**src/rtl/sum_window_pkg.sv**
```systemverilog
// Sizing helpers and result layout shared by the sum window accumulator.
// The max field exists only when SUM_WIN_MAX_EN is defined.
package sum_window_pkg;

    function automatic int acc_width(input int sum_w, input int log2_n);
        return sum_w + log2_n;
    endfunction

    function automatic int win_count(input int log2_n);
        return 1 << log2_n;
    endfunction

    localparam int SUM_W_DEF  = 9;
    localparam int LOG2_N_DEF = 3;
    localparam int ACC_W_DEF  = acc_width(SUM_W_DEF, LOG2_N_DEF);

    typedef struct packed {
        logic [ACC_W_DEF-1:0] acc;
        logic [SUM_W_DEF-1:0] avg;
`ifdef SUM_WIN_MAX_EN
        logic [SUM_W_DEF-1:0] max;
`endif
    } win_result_t;

endpackage

```
**src/rtl/sum_win_outreg.sv**
```systemverilog
// One-entry valid/ready holding register that can reload on the same edge it drains.
module sum_win_outreg
    import sum_window_pkg::*;
#(
    parameter type data_t = win_result_t
) (
    input  logic  clk,
    input  logic  rst_n,
    input  logic  load,
    input  data_t load_data,
    input  logic  out_rdy,
    output logic  out_vld,
    output data_t out_data
);

    // The producer only loads when the slot is empty or draining this edge.
    always_ff @(posedge clk or negedge rst_n) begin
        if (!rst_n) begin
            out_vld  <= 1'b0;
            out_data <= '0;
        end else if (load) begin
            out_vld  <= 1'b1;
            out_data <= load_data;
        end else if (out_vld && out_rdy) begin
            out_vld  <= 1'b0;
        end
    end

endmodule

```
**src/rtl/sum_window_acc.sv**
```systemverilog
// Accumulates windows of 2**LOG2_N sums and presents total/average on a valid/ready output.
// Define SUM_WIN_MAX_EN to add the per-window maximum output win_max.
module sum_window_acc
    import sum_window_pkg::*;
#(
    parameter  int SUM_W  = 9,
    parameter  int LOG2_N = 3,
    localparam int ACC_W  = acc_width(SUM_W, LOG2_N)
) (
    input  logic             clk,
    input  logic             rst_n,
    input  logic             clr,
    input  logic [SUM_W-1:0] sum_i,
    input  logic             sum_vld,
    output logic             sum_rdy,
    output logic             win_vld,
    input  logic             win_rdy,
    output logic [ACC_W-1:0] win_acc,
    output logic [SUM_W-1:0] win_avg
`ifdef SUM_WIN_MAX_EN
    ,
    output logic [SUM_W-1:0] win_max
`endif
);

    localparam int                N    = win_count(LOG2_N);
    localparam logic [LOG2_N-1:0] LAST = LOG2_N'(N - 1);

    typedef struct packed {
        logic [ACC_W-1:0] acc;
        logic [SUM_W-1:0] avg;
`ifdef SUM_WIN_MAX_EN
        logic [SUM_W-1:0] max;
`endif
    } result_t;

    logic [LOG2_N-1:0] cnt;
    logic [ACC_W-1:0]  acc;
    logic [ACC_W-1:0]  total;
    logic              last;
    logic              accept;
    logic              close;
    logic              out_vld;
    result_t           next_res;
    result_t           res;

    // Only the closing sample can stall, and only while the previous result is stuck.
    assign last    = (cnt == LAST);
    assign sum_rdy = !(last && out_vld && !win_rdy);
    assign accept  = sum_vld && sum_rdy && !clr;
    assign close   = accept && last;
    assign total   = acc + ACC_W'(sum_i);

`ifdef SUM_WIN_MAX_EN
    logic [SUM_W-1:0] run_max;
    logic [SUM_W-1:0] max_next;

    assign max_next = (sum_i > run_max) ? sum_i : run_max;

    always_ff @(posedge clk or negedge rst_n) begin
        if (!rst_n) begin
            run_max <= '0;
        end else if (clr || close) begin
            run_max <= '0;
        end else if (accept) begin
            run_max <= max_next;
        end
    end
`endif

    always_comb begin
        next_res     = '0;
        next_res.acc = total;
        next_res.avg = SUM_W'(total >> LOG2_N);
`ifdef SUM_WIN_MAX_EN
        next_res.max = max_next;
`endif
    end

    always_ff @(posedge clk or negedge rst_n) begin
        if (!rst_n) begin
            cnt <= '0;
            acc <= '0;
        end else if (clr) begin
            cnt <= '0;
            acc <= '0;
        end else if (accept) begin
            if (last) begin
                cnt <= '0;
                acc <= '0;
            end else begin
                cnt <= cnt + LOG2_N'(1);
                acc <= total;
            end
        end
    end

    sum_win_outreg #(
        .data_t (result_t)
    ) u_outreg (
        .clk       (clk),
        .rst_n     (rst_n),
        .load      (close),
        .load_data (next_res),
        .out_rdy   (win_rdy),
        .out_vld   (out_vld),
        .out_data  (res)
    );

    assign win_vld = out_vld;
    assign win_acc = res.acc;
    assign win_avg = res.avg;
`ifdef SUM_WIN_MAX_EN
    assign win_max = res.max;
`endif

endmodule
```
**config.mk**
```make
export PLATFORM = asap7
export DESIGN_NAME = sum_window_acc
export DESIGN_NICKNAME = d
export VERILOG_FILES = /design/src/rtl/sum_window_pkg.sv /design/src/rtl/sum_win_outreg.sv /design/src/rtl/sum_window_acc.sv
export SDC_FILE = /design/constraint.sdc
export NUM_CORES = 1
export LEC_CHECK = 0
export CAP_MARGIN = 15
export CELL_PAD_IN_SITES_DETAIL_PLACEMENT = 1
export CELL_PAD_IN_SITES_GLOBAL_PLACEMENT = 1
export CORE_MARGIN = 1.2
export CORE_UTILIZATION = 28
export CORNER = TC
export DETAILED_ROUTE_END_ITERATION = 10
export DONT_BUFFER_PORTS = 1
export PLACE_DENSITY = 0.53
export RECOVER_POWER = 25
export SLEW_MARGIN = 15
export SYNTH_ARGS = -nofsm -noshare
export SYNTH_HDL_FRONTEND = slang
export SYNTH_HIERARCHICAL = 1
export SYNTH_MINIMUM_KEEP_SIZE = 0
export SYNTH_SLANG_ARGS = --single-unit
```
**constraint.sdc**
```tcl
# times in ps, capacitances in fF
create_clock -name clk -period 367 [get_ports clk]
set_input_delay 18.35 -clock clk [delete_from_list [all_inputs] [get_ports clk]]
set_output_delay 18.35 -clock clk [all_outputs]
set_load 2 [all_outputs]
```
==> flow_summary_export.csv, run 1 <==
group,metric,value,unit
clock_tree,cts_tree,"done",
timing,period_share,92.0,%
clock_tree,clk_latency,57,ps
power,clock_power_share,26.4,%
setup_path,cp-end-kind,"register",
finish,num-nets-final,311,
power,powerDensity,7800,nW/µm²
setup_path,cp_max_fo,3,
power,power_leakage,27.7,nW
yosys,synth_warnings,33,
timing,finalSetupViolCount,0,
worst_hold_path,min_path_type,"input pin to register",
yosys,synthCells,250,
setup_path,worstSetupEndpoint,"u_outreg/out_data[7]",
drt,wl_m4,53,µm
grt,grt-ovfl-total,0,
setup_path,worst_ep_arrival_time,378,ps
drt,firstDrtPassIters,3,
timing,worstMarginPinSlew,170,ps
power,ir_worst_vdd,2710,µV
drt,routedLengthm2,316,µm
floorplan,start_util,29.0,%
floorplan,fp.dieH,13.5,µm
timing,clock.fmax,2960,MHz
power,power,0.000305,W
drt,wl_per_cell,1.89,µm
place,gp_congestion,0.508,
clock_tree,clk_pin_slew,24,ps
setup_path,cp-start-kind,"register",
place,portBuffers,0,
grt,grt_max_degree,44,
job,cap_viol_max_count,0,
timing,rsz0062_at_grt,"no",
power,power_frac_comb,36.3,%
finish,syn_to_final_growth,12.8,%
grt,grt_pass1_wl,1.12,mm
drt,drt_iter0_drc,73,
clock_tree,cts_root_buf,"BUFx4",
floorplan,die_area,183,µm²
floorplan,core.rowCount,40,
finish,n_fill_cell,690,
timing,fin_skew,3.83,ps
finish,drive_above_1_share,32.0,%
finish,antennaDiodeCount,0,
clock_tree,postCtsSetupRepairBufs,0,
setup_path,critical_path_class,"register to register",
grt,grt_pass1_vias,2175,
timing,finalSetupTns,0,ps
clock_tree,ctsResizeCount,0,
status,status,"finished, final reports clean",
drt,ant_nets,0,
yosys,ys_seq_elements,37,
setup_path,rr_worst_depth,9,
drt,viasPerCell,6.02,
timing,max_slew_margin,46.8,%
clock_tree,clock_tree.buffer_depth,2,
clock_tree,htreeDepth,2,
timing,finalHoldViolCount,0,
timing,slew_violations,0,
yosys,synthArstFlopShare,100,%
floorplan,die_w,13.5,µm
grt,grtUsageTotal,4.89,%
setup_path,rr_endpoint,"u_outreg/out_data[7]",
yosys,netlist_area,34.6,µm²
power,pwr-share-seq,37.3,%
floorplan,io_pins,37,
clock_tree,cts_buffers,5,
yosys,ys.flop_type,"DFFASRHQNx1",
setup_path,r2r_start,"acc[0]",
drt,wl_m3,319,µm
setup_path,reg2reg_slack,29,ps
yosys,yosysSeqAreaShare,40.5,%
power,p_int,0.000195,W
drt,drcViolationCount,0,
power,power_switching,0.000109,W
place,post-dp-hpwl,512,µm
timing,period_needed,338,ps
yosys,syn_area_per_cell,0.139,µm²
yosys,synthDistinctLibCells,38,
setup_path,cp.required,407,ps
drt,routed_wl,711,µm
setup_path,crit_start,"acc[0]",
drt,vias,2268,
clock_tree,clkSinkCount,37,
floorplan,core_area,120,µm²
power,swShare,35.8,%
## metal layers
| layer | up-vias | global-route usage [%] | share of wire, % |
|---|---|---|---|
| M5 | 0 | 1.37 | 3.1 |
| M6 | 0 | 0 | 0 |
| M1 | 861 | - | - |
| M7 | - | 0 | 0 |
| M2 | 1304 | 11.5 | 44 |
| M4 | 24 | 2.06 | 7.5 |
| M3 | 79 | 9.04 | 45 |
## logic make-up (layout without fill, tap and decap cells)
| kind of cell | after synthesis | after routing | synth area share, % |
|---|---|---|---|
| AND/OR/NAND/NOR | 68 | 68 | 18.1 |
| AO/OA/AOI/OAI | 58 | 58 | 18.7 |
| other | 2 | 37 | 0.253 |
| adder cells (fa/ha/maj) | 5 | 5 | 2.11 |
| flip-flops | 37 | 37 | 40.5 |
| XOR/XNOR | 22 | 22 | 10.2 |
| buffers and inverters | 58 | 70 | 10.1 |
## through the flow
step,std cells,area (µm²),hold slack [ps],setup WS [ps],utilization (%)
2_1_floorplan,285,36.2,-2.81,45.5,-
3_3_place_gp,359,37.5,-1.75,36.5,31.4
3_5_place_dp,359,37.5,-1.83,34.4,31.4
4_1_cts,377,39.1,3.13,29.5,32.7
5_1_grt,377,39.1,2.31,18.9,32.7
6_report,377,39.1,4.51,29.5,32.7
## Yosys cell counts, types with 2 or more instances
master       count  area, µm²
AND2x2          12       1.05
AND3x1           6      0.525
AND4x1           3      0.306
AO21x1           9      0.787
AO21x2          21       2.14
AO221x2          2      0.321
AO22x1           2      0.262
AO32x1           7      0.816
BUFx12f          3      0.787
BUFx2            3      0.219
BUFx3            2      0.175
DFFASRHQNx1     37       14.0
INVx1           47       2.06
INVx2            2      0.117
MAJx2            4      0.525
NAND2x1         11      0.962
NOR2x1          24       2.10
NOR3x1           2      0.321
OA211x2          4      0.467
OA21x2           4      0.408
OAI21x1          2      0.233
OAI22x1          2      0.292
OR2x2            2      0.175
OR3x1            5      0.437
TIEHIx1          2     0.0875
XNOR2x2         17       2.73
XOR2x2           4      0.642
## power groups by stage
stage	Combinational (W)	Clock, W	Sequential [W]
finish	0.000111	0.0000804	0.000114
global route	0.000117	0.0000869	0.000114
CTS	0.000112	0.0000826	0.000114
detailed placement	0.000106	0	0.000117
global placement	0.000106	0	0.000117
floorplan	0.0000961	0	0.000116
## how the worst min path moves through the flow
stage,startpoint,end,slack (ps),cells after the start
after global routing,sum_i[6],acc[6],2,3
after detailed placement,rst_n,u_outreg/out_data[12],-2,0
after CTS,win_rdy,u_outreg/out_vld,3,4
after global placement,rst_n,u_outreg/out_data[12],-2,0
final,win_rdy,u_outreg/out_vld,5,4
after floorplan,rst_n,acc[0],-3,0
## critical path, cell delays in order (launching register included)
cell and delay [ps]:
DFFASRHQNx1 69, INVx1 17, AND2x2 23, FAx1 24
MAJx2 37, OA21x2 29, OA21x2 29, OA22x2 34
XOR2x2 37, AO21x2 20
## cell usage in the layout (no fill, tap or decap), types with 6 or more instances in the layout
cell type    netlist  layout
AND2x2            12      12
AO32x1             7       7
XNOR2x2           17      17
INVx1             47      47
DFFASRHQNx1       37      37
BUFx2              3      10
NOR2x1            24      24
NAND2x1           11      11
TIEHIx1            2      37
AO21x2            21      21
AO21x1             9       9
AND3x1             6       6
## timing repair
action | in CTS | in global routing
endpoints found under the hold margin | 52 | 0
hold buffers | 10 | 0
setup endpoints to repair | 0 | 0
## cell type report
class | count | area (µm²) | share of cell area, %
flip-flops and latches | 37 | 14.0 | 35.9
inverters | 49 | 2.17 | 5.56
multi-input cells | 153 | 17.0 | 43.6
clock inverters | 2 | 0.160 | 0.411
well taps | 80 | 2.33 | 5.97
tie cells | 37 | 1.62 | 4.14
repair buffers | 13 | 1.05 | 2.69
clock buffers | 6 | 0.685 | 1.75
## sequential cells by signal, indices dropped and copies added (netlist names)
register	count
cnt	3
acc	12
u_outreg/out_vld	1
u_outreg/out_data	21
Note: power is estimated with default switching activity, not from simulation.
==> run 2, diff against run 1 <==
==> constraint.sdc (replaced) <==
# times in ps, capacitances in fF
create_clock -name clk -period 367 [get_ports clk]
set_input_delay 36.7 -clock clk [delete_from_list [all_inputs] [get_ports clk]]
set_output_delay 36.7 -clock clk [all_outputs]
set_load 2 [all_outputs]
==> flow_summary_export.csv, run 2 (synthesized netlist as in run 1, its figures left out) <==
group,metric,value,unit
finish,drive_above_1_share,30.3,%
finish,largest-register,"u_outreg/out_data",
timing,slew_violations,0,
timing,max_slew_margin,46.8,%
finish,antennaDiodeCount,0,
drt,vias,2223,
setup_path,worstPathCellList,"INVx1, AND2x2, FAx1, MAJx2, OA21x2, OA21x2, OA22x2, XOR2x2, AO21x2",
setup_path,cp_max_fo,3,
place,gp_congestion,0.508,
setup_path,rr_endpoint,"u_outreg/out_data[7]",
finish,multi_input_area,17.0,µm²
grt,grt_pass1_wl,1.10,mm
floorplan,core_area,120,µm²
setup_path,crit_top_cell,"OA21x2",
timing,clock.fmax,2960,MHz
drt,viasPerCell,6.01,
clock_tree,cts_root_buf,"BUFx4",
floorplan,die_w,13.5,µm
finish,regArea,14.0,µm²
setup_path,rr_worst_depth,9,
timing,rsz0062_at_grt,"no",
setup_path,cp-end-kind,"register",
clock_tree,clk_pin_slew,24,ps
power,ir_worst_vdd,2690,µV
grt,grt-ovfl-total,0,
setup_path,cp-start-kind,"register",
floorplan,start_util,29.0,%
setup_path,cp.required,407,ps
setup_path,reg2reg_slack,29,ps
clock_tree,clk_latency,57,ps
drt,ant_nets,0,
grt,grt_pass1_vias,2136,
worst_hold_path,hold_path_end,"u_outreg/out_vld",
finish,layout_common_cells,"INVx1, DFFASRHQNx1, TIEHIx1",
grt,grt_util_m2,11.3,%
grt,grt_max_degree,44,
grt,use_m4,2.23,%
drt,routed_wl,702,µm
setup_path,slowest_stage,"DFFASRHQNx1",
drt,firstDrtPassIters,3,
timing,hold_slack,6.20,ps
floorplan,io_pins,37,
drt,drt_iter0_drc,68,
power,powerDensity,7860,nW/µm²
setup_path,critical_path_class,"register to register",
timing,finalSetupTns,0,ps
drt,drcViolationCount,0,
setup_path,slowest_delay,69,ps
setup_path,worst_ep_arrival_time,378,ps
worst_hold_path,holdPathStages,3,
timing,fin_skew,3.77,ps
clock_tree,htreeDepth,2,
floorplan,core.rowCount,40,
clock_tree,cts_tree,"done",
timing,period_needed,338,ps
finish,n_fill_cell,685,
worst_hold_path,min_path_type,"input pin to register",
clock_tree,ctsResizeCount,0,
grt,grt.busiest_layer,"M2",
clock_tree,clkSinkCount,37,
place,portBuffers,0,
power,power_leakage,27.2,nW
clock_tree,cts_buffers,5,
clock_tree,clock_tree.buffer_depth,2,
finish,largest_register_ffs,21,
timing,finalSetupViolCount,0,
grt,grt_util_m3,8.81,%
place,post-dp-hpwl,512,µm
finish,num-nets-final,304,
timing,worstMarginPinSlew,170,ps
finish,syn_to_final_growth,11.3,%
drt,wl_per_cell,1.90,µm
status,status,"finished, final reports clean",
worst_hold_path,hold_path_startpoint,"win_rdy",
grt,grtUsageTotal,4.83,%
timing,finalHoldViolCount,0,
finish,mostFrequentLayoutCell,"INVx1",
floorplan,fp.dieH,13.5,µm
job,cap_viol_max_count,0,
floorplan,die_area,183,µm²
setup_path,r2r_start,"acc[0]",
finish,reg_top3,"u_outreg/out_data: 21 flops, acc: 12 flops, cnt: 3 flops",
timing,period_share,92.0,%
-- run 2: cell types whose count changed in the layout (fill, tap and decap cells not counted), sizes merged --
cell	before	now
BUF	19	12
-- run 2: worst max-delay path: cells and delay by family (launching register included) --
family / cells / cell delay (ps)
AND/OR/NAND/NOR: 1 / 23
flip-flops: 1 / 69
AO/OA/AOI/OAI: 4 / 112
buffers and inverters: 1 / 18
XOR/XNOR: 1 / 37
adder cells (fa/ha/maj): 2 / 61
-- run 2: worst max-delay path by stage --
stage / startpoint / endpoint / slack [ps] / cells after the start
after floorplan: acc[0] / u_outreg/out_data[7] / 46 / 9
after global placement: acc[0] / u_outreg/out_data[7] / 36 / 9
after detailed placement: acc[0] / u_outreg/out_data[7] / 34 / 9
after CTS: acc[0] / u_outreg/out_data[7] / 29 / 9
after global routing: acc[0] / u_outreg/out_data[7] / 19 / 9
final: acc[0] / u_outreg/out_data[7] / 29 / 9
-- run 2: metal layers --
metal	wire (µm)	vias up	part of all wire, %
M4	58	24	8.3
M1	-	847	-
M2	308	1264	44
M5	22	0	3.1
M3	313	88	45
M7	0	-	0
M6	0	0	0
-- run 2: final cells by class --
type,instances,share of cell area [%]
timing repair buffer,6,1.40
tap,80,6.05
multi-input combinational,153,44.1
tie,37,4.20
sequential,37,36.4
inverter,49,5.64
clock buffer,6,1.78
clock inverter,2,0.416
-- run 2: power breakdown --
part / leakage [nW] / internal, W / switching, W
Combinational: 19.4 / 0.0000543 / 0.0000545
Clock: 1.01 / 0.0000362 / 0.0000443
Sequential: 6.77 / 0.000104 / 0.00000952
-- run 2: what timing repair did --
item / in CTS / in global routing
endpoints found under the hold margin: 39 / 0
hold buffers: 3 / 0
setup buffers: 0 / 0
-- run 2: through the flow --
step | instances | total power [W] | instance area [µm²] | setup WS, ps | util [%]
CTS | 370 | 0.000306 | 38.5 | 29.5 | 32.2
global placement | 359 | 0.000223 | 37.5 | 36.5 | 31.4
floorplan | 285 | 0.000212 | 36.2 | 45.5 | -
detailed placement | 359 | 0.000223 | 37.5 | 34.4 | 31.4
global route | 370 | 0.000317 | 38.5 | 18.9 | 32.2
finish | 370 | 0.000303 | 38.5 | 29.3 | 32.2
==> run 3, diff against run 2 <==
==> constraint.sdc (replaced) <==
# times in ps, capacitances in fF
create_clock -name clk -period 367 [get_ports clk]
set_input_delay 91.75 -clock clk [delete_from_list [all_inputs] [get_ports clk]]
set_output_delay 91.75 -clock clk [all_outputs]
set_load 2 [all_outputs]
==> flow_summary_export.csv, run 3 (synthesized netlist as in run 1, its figures left out) <==
group,metric,value,unit
power,powerDensity,8050,nW/µm²
drt,drcViolationCount,0,
clock_tree,clk_latency,56,ps
drt,routed_wl,670,µm
finish,largest-register,"u_outreg/out_data",
drt,wl_m4,50,µm
floorplan,die_area,183,µm²
drt,drt_iter0_drc,59,
finish,fin_area,38.5,µm²
grt,grt_pass1_vias,2047,
power,power,0.000310,W
clock_tree,htreeDepth,2,
clock_tree,postCtsSetupRepairBufs,0,
clock_tree,clk_pin_slew,23,ps
clock_tree,clock_tree.buffer_depth,2,
floorplan,start_util,29.0,%
place,gp_congestion,0.505,
floorplan,die_w,13.5,µm
clock_tree,cts_tree,"done",
floorplan,core_area,120,µm²
finish,n_fill_cell,679,
worst_hold_path,min_path_type,"input pin to asynchronous set/reset pin",
grt,grt_pass1_wl,1.05,mm
timing,worstMarginPinSlew,77.1,ps
grt,grtUsageTotal,4.60,%
place,placed_area,37.5,µm²
grt,grt_max_degree,44,
clock_tree,ctsHoldBuffers,0,
place,preCtsSetupSlack,25.8,ps
floorplan,io_pins,37,
timing,worst_slack,28.4,ps
power,power_leakage,27.1,nW
timing,clock.fmax,2950,MHz
timing,period_needed,339,ps
setup_path,cp-start-kind,"register",
job,cap_viol_max_count,0,
timing,hold_slack,9.21,ps
clock_tree,cts_root_buf,"BUFx4",
drt,viasPerCell,5.94,
setup_path,critical_path_class,"register to register",
finish,syn_to_final_growth,11.1,%
setup_path,slowest_delay,70,ps
setup_path,slowest_stage,"DFFASRHQNx1",
drt,wl_per_cell,1.83,µm
place,post-dp-hpwl,507,µm
drt,routedLengthm2,304,µm
clock_tree,cts_buffers,5,
setup_path,cp_max_fo,3,
setup_path,cp.required,406,ps
floorplan,core.rowCount,40,
drt,vias,2179,
timing,period_share,92.3,%
floorplan,fp.dieH,13.5,µm
timing,max_slew_margin,75.9,%
timing,finalHoldViolCount,0,
finish,antennaDiodeCount,0,
setup_path,crit_top_cell,"OA21x2",
finish,num-nets-final,301,
setup_path,cp-end-kind,"register",
timing,fin_skew,3.19,ps
grt,grt-ovfl-total,0,
drt,ant_nets,0,
place,portBuffers,0,
timing,slew_violations,0,
finish,reg_top3,"u_outreg/out_data: 21 flops, acc: 12 flops, cnt: 3 flops",
finish,largest_register_ffs,21,
finish,drive_above_1_share,29.6,%
timing,finalSetupViolCount,0,
status,status,"finished, final reports clean",
finish,layout_common_cells,"INVx1, DFFASRHQNx1, TIEHIx1",
clock_tree,ctsResizeCount,0,
timing,finalSetupTns,0,ps
finish,mostFrequentLayoutCell,"INVx1",
power,ir_worst_vdd,2640,µV
setup_path,worstPathCellList,"INVx1, AND2x2, FAx1, MAJx2, OA21x2, OA21x2, OA22x2, XOR2x2, AO21x2",
timing,rsz0062_at_grt,"no",
drt,firstDrtPassIters,2,
clock_tree,clkSinkCount,37,
drt,wl_m3,284,µm
setup_path,worst_ep_arrival_time,378,ps
==> run 3: cell types whose count changed in the layout (fill, tap and decap cells not counted), sizes merged <==
| cell | delta |
|---|---|
| INV | -2 |
| BUF | -1 |
==> run 3: worst max-delay path: cells and delay by family (launching register included) <==
kind	cells	cell delay, ps
AO/OA/AOI/OAI	4	112
buffers and inverters	1	17
AND/OR/NAND/NOR	1	23
XOR/XNOR	1	37
adder cells (fa/ha/maj)	2	61
flip-flops	1	70
==> run 3: area by class of cell <==
type                    instances  area [µm²]  share of cell area [%]
clock buffers                   8       0.991                    2.58
inverters                      49        2.17                    5.65
well taps                      80        2.33                    6.06
flip-flops and latches         37        14.0                    36.5
multi-input cells             153        17.0                    44.2
tie cells                      37        1.62                    4.21
repair buffers                  3       0.321                   0.834
==> run 3: report_power, final <==
| group | switching, W | internal (W) |
|---|---|---|
| clock network | 0.0000406 | 0.0000500 |
| registers | 0.00000958 | 0.000104 |
| logic | 0.0000513 | 0.0000540 |
| total | 0.000102 | 0.000208 |
==> run 3: worst paths after layout <==
path,endpoint,slack (ps),cells after the start,from
hold / removal,u_outreg/out_data[11],9,0,rst_n
max in group asynchronous,acc[11],343,0,rst_n
hold reg to reg,acc[10],70,1,acc[10]
setup reg to reg,u_outreg/out_data[7],28,9,acc[0]
min in group clk,u_outreg/out_vld,45,2,win_rdy
setup / recovery,u_outreg/out_data[7],28,9,acc[0]
==> run 3: per-layer routing <==
layer,vias to the layer above,GRT usage (%),part of all wire (%)
M1,840,-,-
M4,25,2.14,7.5
M2,1250,11.2,45
M6,0,0,0
M5,0,1.85,4.6
M3,64,7.63,42
M7,-,0,0
==> run 3: per-stage QoR <==
stage	util (%)	cells
after floorplan	-	285
after detailed placement	31.4	359
after global routing	32.2	367
after global placement	31.4	359
final	32.2	367
after CTS	32.2	367
